[src/rtl/acia_rx_fifo.sv]
// ACIA receive FIFO: captures receiver bytes plus error flags into a
// show-ahead FIFO that the CPU pops.
module acia_rx_fifo #(
    parameter int DEPTH  = 16,
    parameter int THRESH = 8
) (
    input  logic                     PHI2,
    input  logic                     RESET,
    input  logic [7:0]               RXDATA_IN,
    input  logic                     RXFULL_IN,
    input  logic                     FRAME_IN,
    input  logic                     PARITY_IN,
    input  logic                     OVERFLOW_IN,
    output logic                     RXTAKEN,
    input  logic                     RD,
    output logic [7:0]               DOUT,
    output logic [2:0]               DSTAT,
    output logic                     EMPTY,
    output logic                     FULL,
    output logic [$clog2(DEPTH):0]   COUNT,
    output logic                     LEVEL
);

    localparam int AW = $clog2(DEPTH);
    localparam int CW = AW + 1;

    typedef enum logic [1:0] {
        IDLE = 2'd0,
        ACK  = 2'd1,
        WAIT = 2'd2
    } state_t;

    state_t          state_q, state_d;
    logic [AW-1:0]   wptr_q, wptr_d;
    logic [AW-1:0]   rptr_q, rptr_d;
    logic [CW-1:0]   count_q, count_d;
    logic            rxtaken_q, rxtaken_d;
    logic [10:0]     mem_q [DEPTH];
    logic [10:0]     head;
    logic            wr_en;
    logic            rd_en;

    assign EMPTY = (count_q == '0);
    assign FULL  = (count_q == CW'(DEPTH));
    assign LEVEL = (count_q >= CW'(THRESH));
    assign COUNT = count_q;
    assign RXTAKEN = rxtaken_q;

    // Show-ahead head entry, forced to zero when nothing is stored
    assign head  = mem_q[rptr_q];
    assign DOUT  = EMPTY ? 8'h00 : head[10:3];
    assign DSTAT = EMPTY ? 3'b000 : head[2:0];

    assign rd_en = RD && !EMPTY;

    always_comb begin
        state_d   = state_q;
        wr_en     = 1'b0;
        rxtaken_d = 1'b0;
        unique case (state_q)
            IDLE: begin
                // A pop in the same cycle frees a slot for a full FIFO
                if (RXFULL_IN && (!FULL || RD)) begin
                    wr_en     = 1'b1;
                    rxtaken_d = 1'b1;
                    state_d   = ACK;
                end
            end
            ACK:  state_d = WAIT;
            WAIT: begin
                if (!RXFULL_IN) state_d = IDLE;
            end
            default: state_d = IDLE;
        endcase
    end

    always_comb begin
        wptr_d  = wr_en ? wptr_q + AW'(1) : wptr_q;
        rptr_d  = rd_en ? rptr_q + AW'(1) : rptr_q;
        count_d = count_q + CW'(wr_en) - CW'(rd_en);
    end

    always_ff @(posedge PHI2) begin
        if (RESET) begin
            state_q   <= IDLE;
            wptr_q    <= '0;
            rptr_q    <= '0;
            count_q   <= '0;
            rxtaken_q <= 1'b0;
        end else begin
            state_q   <= state_d;
            wptr_q    <= wptr_d;
            rptr_q    <= rptr_d;
            count_q   <= count_d;
            rxtaken_q <= rxtaken_d;
        end
    end

    always_ff @(posedge PHI2) begin
        if (!RESET && wr_en) begin
            mem_q[wptr_q] <= {RXDATA_IN, FRAME_IN, PARITY_IN, OVERFLOW_IN};
        end
    end

endmodule

[config.mk]
export PLATFORM = ihp-sg13g2
export DESIGN_NAME = acia_rx_fifo
export DESIGN_NICKNAME = d
export VERILOG_FILES = /design/src/rtl/acia_rx_fifo.sv
export SDC_FILE = /design/constraint.sdc
export NUM_CORES = 1
export LEC_CHECK = 0
export BUFFER_PORTS_ARGS = -buffer_cell sg13g2_buf_2
export CAP_MARGIN = 40
export CORE_UTILIZATION = 60
export CTS_CLUSTER_SIZE = 6
export DETAILED_ROUTE_END_ITERATION = 8
export GPL_TIMING_DRIVEN = 0
export PLACE_DENSITY = 0.8
export REMOVE_ABC_BUFFERS = 1
export SYNTH_ARGS = -nofsm -noshare
export SYNTH_HDL_FRONTEND = slang
export SYNTH_SLANG_ARGS = --single-unit
export TNS_END_PERCENT = 1
[constraint.sdc]
create_clock -name PHI2 -period 1.5 [get_ports PHI2]
set_input_delay 0.225 -clock PHI2 [delete_from_list [all_inputs] [get_ports PHI2]]
set_output_delay 0.225 -clock PHI2 [all_outputs]
set_load 0.1 [all_outputs]
# ---- Word-level counts from Yosys, hierarchy flattened
# Memory sizes are Yosys's and may differ from the RTL's. A register that Yosys moved wholly into a read port is not among the register bits.
# Index checks and enable logic that the tools add are counted.
dict set report totals {
  reg_bits 16
  ramBits 176
  input_bits 15
  wordCells 37
  memories 1
}
# memory words word_bits rd rd_clocked_by_memory_dff write_ports line
set mem_list {}
lappend mem_list {mem_q 16 11 1 1 1 38} ;# logic [10:0] mem_q [DEPTH];
dict set report classes {
  add_sub_neg 4
  order_cmp 1
  n_eq_ne 5
  n_mux 11
  n_reduce_logical 10
}
# operator n
set op_table {}
lappend op_table {{$add 4x1->4 const B} 2}
lappend op_table {{$mux 4} 2}
lappend op_table {{$mux 8} 1}
lappend op_table {{$pmux 2 s3} 1}
lappend op_table {{$add 5x1->5} 1}
lappend op_table {{$eq 5x5->1 const B} 1}
lappend op_table {{$ge 5x4->1 const B} 1}
lappend op_table {{$logic_not 5->1} 1}
lappend op_table {{$sub 5x1->5} 1}
lappend op_table {{$mux 1} 4}
lappend op_table {{$mux 2} 2}
lappend op_table {{$ne 2x2->1 const B} 2}
lappend op_table {{$logic_and 1x1->1} 3}
lappend op_table {{$logic_not 1->1} 3}
lappend op_table {{$mux 3} 1}
lappend op_table {{$eq 2x1->1 const B} 1}
lappend op_table {{$eq 2x2->1 const B} 1}
lappend op_table {{$logic_not 2->1} 1}
lappend op_table {{$reduce_and 2->1} 1}
lappend op_table {{$logic_or 1x1->1} 1}

# ---- Depth between registers and ports, before layout
# Gate-level depths: netlist of the first run.
dict set report logic_depth {
  word_depth 9
  ltp_mapped 8
  ltp_nobuf 5
}

# ---- Worst setup path after synthesis of the first run
# OpenSTA, ideal clock, no wires.
dict set report synth_path {
  kind {reg2out}
  from {register count_q[1] (netlist: COUNT[1])}
  to {output DOUT[1]}
  t_arrival_ps 1639
  required_ps 1275
  setup_slack_ps -364
  path_stages_with_launch 7
  n_path_buf 2
  cell_sequence {dfrbpq_1 > buf_8 > nor4_2 > nand2_1 > buf_1 > o21ai_1 > a21oi_1}
}
dict set report synth_via {
  elab_chain_len 2
}
# item line
set synth_lines {}
lappend synth_lines {{start: declaration} 36} ;# logic [CW-1:0] count_q, count_d;
lappend synth_lines {{start signal: assignment} 94} ;# count_q <= count_d;
lappend synth_lines {{$logic_not 5->1} 43} ;# assign EMPTY = (count_q == '0);
lappend synth_lines {{$mux 8} 51} ;# assign DOUT = EMPTY ? 8'h00 : head[10:3];
lappend synth_lines {{end: declaration} 16} ;# output logic [7:0] DOUT,
# Every way passes these cells.

==> impl_metrics.py, run 1 <==
metrics = {
    "floorplanning": {
        "rows": 44,
        "ioPinCount": 35,
        "design.core.area_mm2": 0.0278,
        "die_w_um": 203,
        "dieArea_mm2": 0.0411,
        "start_util_pct": 60.8,
        "die_h_um": 203,
        "num_tap_cells": 0,
    },
    "critical_path": {
        "end_kind": "output pin",
        "r2r-start": "state_q[1]",
        "crit_chain": "buf_1, buf_8, mux4_1, mux2_1, o21ai_1, a21oi_2, buf_8",
        "cp_slowest_stage_delay_ns": 0.25,
        "rrSetupSlack_ns": 0.01,
        "cp_slowest_cell": "dfrbpq_2",
        "worstPathArrival_ns": 1.54,
        "reg2reg_depth": 6,
        "critical_path.most_common_cell": "buf_8",
        "required_ns": 1.27,
        "path_max_fanout": 8,
        "timing.rr.end": "mem_q[9][3]",
        "startpoint_type": "flip-flop",
        "worst-setup-path-type": "reg2out",
    },
    "timing": {
        "slew_headroom_pct": 80.8,
        "clock_skew_ns": 0.00730,
        "hold_slack_ns": 0.0613,
        "fanout_violations": 1,
        "hold_viol_final": 0,
        "finalCritPeriodShare_pct": 117,
        "setup_violations": 11,
        "period_needed_ns": 1.76,
        "fmax_ghz": 0.568,
        "tightest_slew_ns": 0.482,
        "setup_tns_ns": -2.31,
        "maxSlewViolCount": 0,
        "finalWorstSetupSlack_ns": -0.261,
        "rsz0062_at_grt": "yes",
    },
    "min_path": {
        "whs_path_depth": 2,
        "hold_path.class": "in2reg",
        "hold_end": "mem_q[11][5]",
        "hold_path_startpoint": "RXDATA_IN[2]",
    },
    "place": {
        "dp_hpwl_um": 23800,
        "dpl.cell_count": 880,
        "port_buffers": 34,
        "place.gp.congestion": 0.495,
        "pre_cts_ws_ns": -0.744,
    },
    "global_routing": {
        "overflow": 0,
        "grt_max_degree": 17,
        "gr-usage-all-layers_pct": 11.1,
        "antenna_found_initial": 0,
        "grt_pass1_vias": 6416,
        "grt_pass1_wl_um": 50500,
    },
    "outcome": {
        "failed_checks": "max-fanout violations, negative setup slack",
        "status": "finished with violations",
    },
    "logic_synthesis": {
        "synth_mux_area_share_pct": 30.3,
        "yosysMostFrequentCell": "dfrbpq_1",
        "synthTopCellsByArea": "dfrbpq_1, mux2_1, mux4_1, buf_1, o21ai_1",
        "ys_types": 31,
        "synthSimpleGateAreaFrac_pct": 4.94,
        "synth_comb_area_leader": "multiplexers",
        "synth_flop_cell": "dfrbpq_1",
        "yosysWarnings": 1,
        "yosys.area.top_type": "dfrbpq_1",
        "synth-seq-area-share_pct": 56.9,
        "synth_compound_area_share_pct": 2.52,
        "ys_seq_elements": 196,
        "syn-cell-area_mm2": 0.0169,
        "synthTopCellsByCount": "dfrbpq_1, mux2_1, mux4_1",
        "netlist_instances": 652,
        "avgSynthCellArea_um2": 25.9,
        "yosys.area.top_type_share_pct": 56.9,
        "synth_xor_area_share_pct": 0.688,
    },
    "run": {
        "drv_cap": 0,
    },
    "finish": {
        "layout-drive-gt1-share_pct": 18.3,
        "antennaDiodeCount": 0,
        "final_nets": 959,
        "final_cells": 946,
        "syn2layout_area_growth_pct": 23.6,
    },
    "detailed_routing": {
        "num_vias": 5989,
        "via_per_inst": 6.33,
        "dr.pass1.iters": 5,
        "drtAntennaViolNets": 0,
        "drc": 0,
        "drt_wl_total_um": 33800,
        "drt-wirelength-per-cell_um": 35.7,
        "drt_iter0_markers": 334,
    },
    "power_and_ir_drop": {
        "p_per_area_mw_per_mm2": 823,
        "vdd_ir_drop_max_mv": 8.17,
        "leakage_nw": 613,
    },
    "clocking": {
        "cts_max_level": 5,
        "cts_root_buf": "buf_8",
        "clk_latency_ns": 0.37,
        "clk_pin_slew_worst_paths_ns": 0.03,
        "cts_made_buffers": 49,
        "cts_sinks": 196,
        "cts_buffer_depth": 3,
        "cts_tree": "done",
    },
}
## how the worst max path moves through the flow
stage                     endpoint  slack [ns]  cells after the start
after floorplan            DOUT[0]       -0.89                      4
final                      DOUT[6]       -0.26                      7
after global placement    DSTAT[1]       -1.30                      5
after CTS                  DOUT[4]       -0.28                      7
after global routing       DOUT[6]       -0.37                      7
after detailed placement   DOUT[7]       -0.74                      8
## placed cells by master (no fill, tap or decap), drive strengths merged
master / synthesis / final
mux4: 44 / 44
a22oi: 2 / 2
xnor2: 4 / 4
mux2: 190 / 190
nor4: 6 / 6
nand3b: 1 / 1
xor2: 4 / 4
nand3: 5 / 5
a221oi: 2 / 2
and2: 5 / 5
nor2: 23 / 23
nand4: 1 / 1
or4: 2 / 2
nand2b: 14 / 14
tiehi: 1 / 196
dfrbpq: 196 / 196
nor2b: 6 / 6
inv: 6 / 10
or2: 1 / 1
and4: 1 / 1
buf: 71 / 166
nor3: 8 / 8
o21ai: 25 / 25
a21o: 1 / 1
nand2: 18 / 18
a21oi: 15 / 15
## layer usage
metal	wire length, µm	track usage (%)
Metal2	18300	28.1
Metal3	13900	16.6
Metal4	1660	1.11
Metal5	22	0
## cell families (layout without fill, tap and decap cells)
family                 after synthesis  in the layout
multiplexers                       234            234
other                                1            196
XOR/XNOR                             8              8
AND/OR/NAND/NOR                     91             91
flip-flops                         196            196
AO/OA/AOI/OAI                       45             45
buffers and inverters               77            176
## state kept, by name, indices dropped and copies added (netlist names), named ones only
signal and flops:
COUNT 5, RXTAKEN 1, mem_q 176, rptr_q 4, state_q 2, wptr_q 4
## final cells by class
class / instances / area (µm²)
clock buffer: 49 / 1500
clock inverter: 4 / 21.8
fill: 1011 / 6910
inverter: 6 / 34.5
multi-input combinational: 378 / 6640
sequential: 196 / 9620
tie: 196 / 1420
timing repair buffer: 117 / 1630
## power breakdown
part,switching [W],internal (W)
combinational,0.00232,0.00201
clock,0.00161,0.00317
sequential,0.000265,0.00782
total,0.00419,0.0130
## stage by stage
step	instance area [µm²]	power (W)	utilization (%)
6_report	20900	0.0172	75.1
4_1_cts	20600	0.0171	74.1
5_1_grt	20900	0.0177	75.1
3_5_place_dp	18400	0.0117	66.1
3_3_place_gp	17900	0.0117	64.3
2_1_floorplan	17600	0.0108	-
## worst max-delay path, delay by kind of cell, from the launching register on
| kind | cells | cell delay [ns] |
|---|---|---|
| buffers and inverters | 3 | 0.35 |
| multiplexers | 2 | 0.35 |
| flip-flops | 1 | 0.25 |
| AO/OA/AOI/OAI | 2 | 0.21 |
## timing repair
item / 4_1_cts / 5_1_grt
gates resized for setup: 131 / 33
endpoints found under the setup margin: 149 / 146
setup buffers: 10 / 6
hold buffers: 0 / 0
pin swaps: 11 / 7
(Power assumes the default switching activity.)
==> run 2: changes to the inputs <==
Settings changed: SKIP_LAST_GASP set to 1.
==> run 2 against run 1 <==
  * Die area unchanged
  * Highest routed layer unchanged
  * The flow still finishes with violations (max-fanout violations, negative setup slack)
  * Final area down 1.7%
  * Critical endpoint is now DOUT[0]
  * Sequential share of layout area up 0.73 points
  * Clock-buffer cell count unchanged
  * Critical path type unchanged
  * Critical path depth unchanged
  * Utilization down 1.3 points
  * Setup slack better by 0.0023 ns
==> impl_metrics.py, run 2 (synthesized netlist as in run 1, its figures left out) <==
metrics = {
    "outcome": {
        "status": "finished with violations",
        "failed_checks": "max-fanout violations, negative setup slack",
    },
    "finish": {
        "nFillCells": 1058,
        "largest_register_ffs": 176,
        "antennaDiodeCount": 0,
        "regMostFlops": "mem_q",
        "post-route-util_pct": 73.8,
        "final_nets": 959,
        "syn2layout_area_growth_pct": 21.5,
        "final_cells": 946,
        "final_cell_mix": "tiehi, dfrbpq_1, mux2_1, buf_1, buf_8",
        "layout-drive-gt1-share_pct": 14.5,
        "mostFrequentLayoutCell": "tiehi",
    },
    "power_and_ir_drop": {
        "p_per_area_mw_per_mm2": 826,
        "vdd_ir_drop_max_mv": 10.5,
        "power_w": 0.0170,
        "leakage_nw": 620,
    },
    "place": {
        "pre_cts_ws_ns": -0.744,
        "dpl.cell_count": 880,
        "place.gp.congestion": 0.495,
        "port_buffers": 34,
        "dp_hpwl_um": 23800,
    },
    "timing": {
        "fanout_violations": 1,
        "tightest_slew_ns": 0.432,
        "rsz0062_at_grt": "yes",
        "setup_violations": 140,
        "period_needed_ns": 1.76,
        "clock_skew_ns": 0.00535,
        "hold_viol_final": 0,
        "finalCritPeriodShare_pct": 117,
        "fmax_ghz": 0.568,
        "finalWorstSetupSlack_ns": -0.259,
        "maxSlewViolCount": 0,
        "slew_headroom_pct": 82.8,
        "hold_slack_ns": 0.0583,
    },
    "detailed_routing": {
        "dr.pass1.iters": 4,
        "drc": 0,
        "drt-wirelength-per-cell_um": 35.4,
        "via_per_inst": 6.26,
        "drt_iter0_markers": 330,
        "num_vias": 5921,
        "drtAntennaViolNets": 0,
        "drt_wl_total_um": 33500,
    },
    "critical_path": {
        "worst-setup-path-type": "reg2out",
        "path_max_fanout": 5,
        "startpoint_type": "flip-flop",
        "end_kind": "output pin",
        "required_ns": 1.27,
        "worstPathArrival_ns": 1.53,
    },
    "global_routing": {
        "overflow": 0,
        "grt_max_degree": 17,
        "antenna_found_initial": 0,
        "grt_pass1_wl_um": 50300,
        "gr-usage-all-layers_pct": 11.1,
        "grt_pass1_vias": 6388,
    },
    "floorplanning": {
        "ioPinCount": 35,
        "dieArea_mm2": 0.0411,
        "rows": 44,
        "design.core.area_mm2": 0.0278,
        "die_h_um": 203,
        "die_w_um": 203,
        "start_util_pct": 60.8,
        "num_tap_cells": 0,
    },
    "clocking": {
        "cts_root_buf": "buf_8",
        "cts_buffer_depth": 3,
        "clk_pin_slew_worst_paths_ns": 0.03,
        "cts-hold-fix-buffers": 0,
        "cts_max_level": 5,
        "clk_latency_ns": 0.38,
        "cts_sinks": 196,
        "cts_tree": "done",
        "cts_made_buffers": 49,
    },
    "run": {
        "drv_cap": 0,
    },
    "min_path": {
        "hold_path.class": "in2reg",
    },
}
-- run 2: final cells by class --
cell class | instances | area [µm²] | share of cell area, %
multi-input combinational | 378 | 6570 | 32.0
timing repair buffer | 117 | 1350 | 6.58
inverter | 6 | 32.7 | 0.159
sequential | 196 | 9610 | 46.9
tie | 196 | 1420 | 6.94
clock buffer | 49 | 1500 | 7.33
clock inverter | 4 | 21.8 | 0.106
-- run 2: critical path, cell delays in order, from the launching register on --
cell      delay [ns]
dfrbpq_2        0.25
buf_8           0.13
buf_8           0.09
mux4_1          0.24
mux2_1          0.14
o21ai_1         0.11
a21oi_2         0.07
buf_8           0.13
-- run 2: where the power goes --
part / switching [W] / total (W) / internal [W]
clock network: 0.00159 / 0.00477 / 0.00317
logic: 0.00226 / 0.00411 / 0.00185
registers: 0.000263 / 0.00807 / 0.00781
-- run 2: path summary, 6_finish.rpt --
check | cells past startpoint | to | from | slack (ns)
max | 7 | DOUT[0] | flip-flop | -0.26
max reg2reg | 6 | mem_q[5][2] | COUNT[1] | -0.21
min reg2reg | 1 | mem_q[0][3] | mem_q[0][3] | 0.32
min | 2 | mem_q[11][5] | RXDATA_IN[2] | 0.06
-- run 2: stage by stage --
step,area [µm²],setup TNS [ns]
6_report,20500,-20.48
3_3_place_gp,17900,-54.65
2_1_floorplan,17600,-33.57
5_1_grt,20500,-39.71
4_1_cts,20400,-27.51
3_5_place_dp,18400,-51.36
-- run 2: what timing repair did --
item / CTS / global route
cloned: 0 / 0
setup buffers: 10 / 6
resized for setup: 78 / 16
pin swaps: 6 / 2
setup endpoints to repair: 149 / 155
-- run 2: layer usage --
metal | vias to the layer above | routed length [µm] | track usage (%)
Metal1 | 2954 | - | -
Metal2 | 2749 | 16800 | 28.0
Metal3 | 213 | 14200 | 16.7
Metal4 | 5 | 2460 | 1.08
Metal5 | - | 51 | 0
==> run 3: changes to the inputs <==
Settings changed: ABC_AREA set to 1.
==> run 3 against run 2 <==
  * The run still ends with max-fanout violations, negative setup slack unresolved
  * First-iteration DRC count increased by 100%
  * Via count increased by 47%
  * Utilization increased by 2.4 points
  * Sequential cell count unchanged
  * Sequential share of layout area decreased by 2.0 points
  * Critical path depth increased by 1
  * Non-clock buffer count increased by 70
  * Combinational power decreased by 10%
  * Final area increased by 4.4%
==> impl_metrics.py, run 3 <==
metrics = {
    "timing": {
        "maxSlewViolCount": 0,
        "period_needed_ns": 1.84,
        "fmax_ghz": 0.543,
        "clock_skew_ns": 0.00653,
        "finalCritPeriodShare_pct": 123,
        "finalWorstSetupSlack_ns": -0.341,
        "rsz0062_at_grt": "yes",
        "setup_violations": 165,
        "tightest_slew_ns": 0.292,
        "fanout_violations": 1,
        "hold_viol_final": 0,
        "slew_headroom_pct": 88.3,
        "setup_tns_ns": -24.41,
    },
    "logic_synthesis": {
        "syn-cell-area_mm2": 0.0172,
        "synthTopCellsByArea": "dfrbpq_1, o21ai_1, nand2_1, a21oi_1, inv_1",
        "synth_mux_area_share_pct": 0,
        "yosysMostFrequentCell": "o21ai_1",
        "yosys.area.top_type_share_pct": 55.7,
        "yosys.area.top_type": "dfrbpq_1",
        "ys_seq_elements": 196,
        "yosysWarnings": 1,
        "ys_types": 28,
        "synth_compound_area_share_pct": 22.2,
        "synthSimpleGateAreaFrac_pct": 13.6,
        "synth-seq-area-share_pct": 55.7,
        "synth_xor_area_share_pct": 0.253,
        "netlist_instances": 1079,
        "synth_comb_area_leader": "compound AO/OA/AOI/OAI gates",
        "synthTopCellsByCount": "o21ai_1, dfrbpq_1, nand2_1",
        "avgSynthCellArea_um2": 16.0,
        "synth_flop_cell": "dfrbpq_1",
    },
    "power_and_ir_drop": {
        "p_int_w": 0.0123,
        "swShare_pct": 25.8,
        "seqPwrFrac_pct": 48.9,
        "power_frac_comb_pct": 22.3,
        "vdd_ir_drop_max_mv": 20.6,
        "power_frac_clock_pct": 28.8,
        "switchingPower_w": 0.00427,
        "p_per_area_mw_per_mm2": 773,
        "leakage_nw": 555,
    },
    "finish": {
        "largest_register_ffs": 176,
        "antennaDiodeCount": 0,
        "mostFrequentLayoutCell": "o21ai_1",
        "final_nets": 1442,
        "multi_input_area_mm2": 0.00624,
        "syn2layout_area_growth_pct": 24.4,
        "layout-drive-gt1-share_pct": 12.5,
        "final_cell_mix": "o21ai_1, tiehi, dfrbpq_1, nand2_1, buf_1",
        "ff_latch_area_mm2": 0.00961,
        "regMostFlops": "mem_q",
        "nFillCells": 1225,
        "post-route-util_pct": 76.2,
        "final_cells": 1429,
    },
    "clocking": {
        "clk_pin_slew_worst_paths_ns": 0.03,
        "cts-hold-fix-buffers": 0,
        "cts_max_level": 5,
        "clk_latency_ns": 0.37,
        "cts_sinks": 196,
        "cts_root_buf": "buf_8",
        "cts_made_buffers": 49,
        "cts_buffer_depth": 3,
        "cts_tree": "done",
    },
    "floorplanning": {
        "rows": 44,
        "die_h_um": 204,
        "ioPinCount": 35,
        "num_tap_cells": 0,
        "design.core.area_mm2": 0.0281,
        "die_w_um": 204,
        "dieArea_mm2": 0.0418,
        "start_util_pct": 61.3,
    },
    "detailed_routing": {
        "dr.pass1.iters": 4,
        "drc": 0,
        "drtAntennaViolNets": 0,
        "num_vias": 8686,
        "via_per_inst": 6.08,
        "drt_iter0_markers": 668,
        "drt_wl_total_um": 38700,
        "drt-wirelength-per-cell_um": 27.1,
    },
    "critical_path": {
        "crit_chain": "buf_2, buf_1, a21oi_1, o21ai_1, nand3_1, and2_1, a221oi_1, buf_8",
        "path_max_fanout": 6,
        "required_ns": 1.27,
        "timing.rr.end": "mem_q[11][10]",
        "r2r-start": "COUNT[2]",
        "rrSetupSlack_ns": -0.26,
        "startpoint_type": "flip-flop",
        "cp_slowest_stage_delay_ns": 0.24,
        "reg2reg_depth": 11,
        "worstPathArrival_ns": 1.62,
        "cp_slowest_cell": "a221oi_1",
        "end_kind": "output pin",
        "cp-endpoint": "DSTAT[0]",
        "worst-setup-path-type": "reg2out",
    },
    "global_routing": {
        "grt_max_degree": 17,
        "overflow": 0,
        "grt_pass1_vias": 8332,
        "antenna_found_initial": 0,
        "gr-usage-all-layers_pct": 12.4,
        "grt_pass1_wl_um": 58500,
    },
    "place": {
        "pre_cts_ws_ns": -0.717,
        "place.gp.congestion": 0.495,
        "dp_hpwl_um": 27300,
        "port_buffers": 34,
        "dpl.cell_count": 1364,
    },
    "run": {
        "drv_cap": 0,
    },
    "outcome": {
        "failed_checks": "max-fanout violations, negative setup slack",
        "status": "finished with violations",
    },
    "min_path": {
        "hold_path.class": "in2reg",
        "whs_path_depth": 3,
    },
}
[run 3: cell count changes after synthesis, sizes merged, moves of 3 or more]
cell / delta
o21ai: +245
nand2: +192
mux2: -190
inv: +95
a21oi: +86
mux4: -44
a21o: +31
nand3: +29
buf: +14
nand2b: -11
nor2: -10
nor4: -6
nor3: +5
xnor2: -3
[run 3: critical path: cells and delay by family (launching register included)]
family	cells	cell delay [ns]
compound gates	3	0.36
buf+inv	3	0.46
flops	1	0.23
simple gates	2	0.19
[run 3: per-layer routing]
layer / vias to the layer above / track usage [%] / wire length, µm
Metal5: - / 0 / 46
Metal4: 6 / 1.18 / 3320
Metal1: 4248 / - / -
Metal3: 439 / 18.5 / 16300
Metal2: 3993 / 31.4 / 19000
[run 3: layout make-up]
cell class              count  area share, %
flip-flops and latches    196           44.8
multi-input cells         696           29.1
repair buffers            187           9.55
clock buffers              49           7.02
tie cells                 196           6.64
inverters                 101           2.69
clock inverters             4          0.102
[run 3: how the worst min path moves through the flow]
| stage | slack, ns | from | to |
|---|---|---|---|
| after floorplan | 0.26 | rptr_q[3] | flip-flop |
| after global placement | 0.27 | rptr_q[3] | rptr_q[3] |
| after detailed placement | 0.28 | rptr_q[3] | flip-flop |
| after CTS | 0.02 | FRAME_IN | mem_q[10][2] |
| after global routing | 0.02 | FRAME_IN | mem_q[10][2] |
| final | 0.04 | FRAME_IN | mem_q[10][2] |
[run 3: stage by stage]
step	hold slack [ns]	instance area [µm²]	total power (W)
after floorplan	0.256	17800	0.0105
after global placement	0.269	18100	0.0111
after global routing	0.0200	21400	0.0170
after detailed placement	0.278	19100	0.0113
after CTS	0.0229	21200	0.0165
final	0.0418	21400	0.0166
[run 3: cells by family (layout without fill, tap and decap cells)]
group | after synthesis | count (layout)
AOI/OAI and AO/OA | 406 | 406
and+or+nand+nor | 287 | 287
DFF | 196 | 196
buffers and inverters | 186 | 341
xor gates and xnor gates | 3 | 3
other | 1 | 196
[run 3: timing repair]
action | 4_1_cts | 5_1_grt
pin swaps | 18 | 14
cloned | 0 | 0
endpoints found under the setup margin | 159 | 190
setup buffers | 10 | 6
gates resized for setup | 118 | 12
[run 3: power by group through the flow]
stage	logic [W]	clock network, W	registers (W)
2_1_floorplan	0.00214	0	0.00832
3_3_place_gp	0.00289	0	0.00823
3_5_place_dp	0.00314	0	0.00813
4_1_cts	0.00362	0.00479	0.00808
5_1_grt	0.00393	0.00499	0.00812
6_report	0.00369	0.00477	0.00809
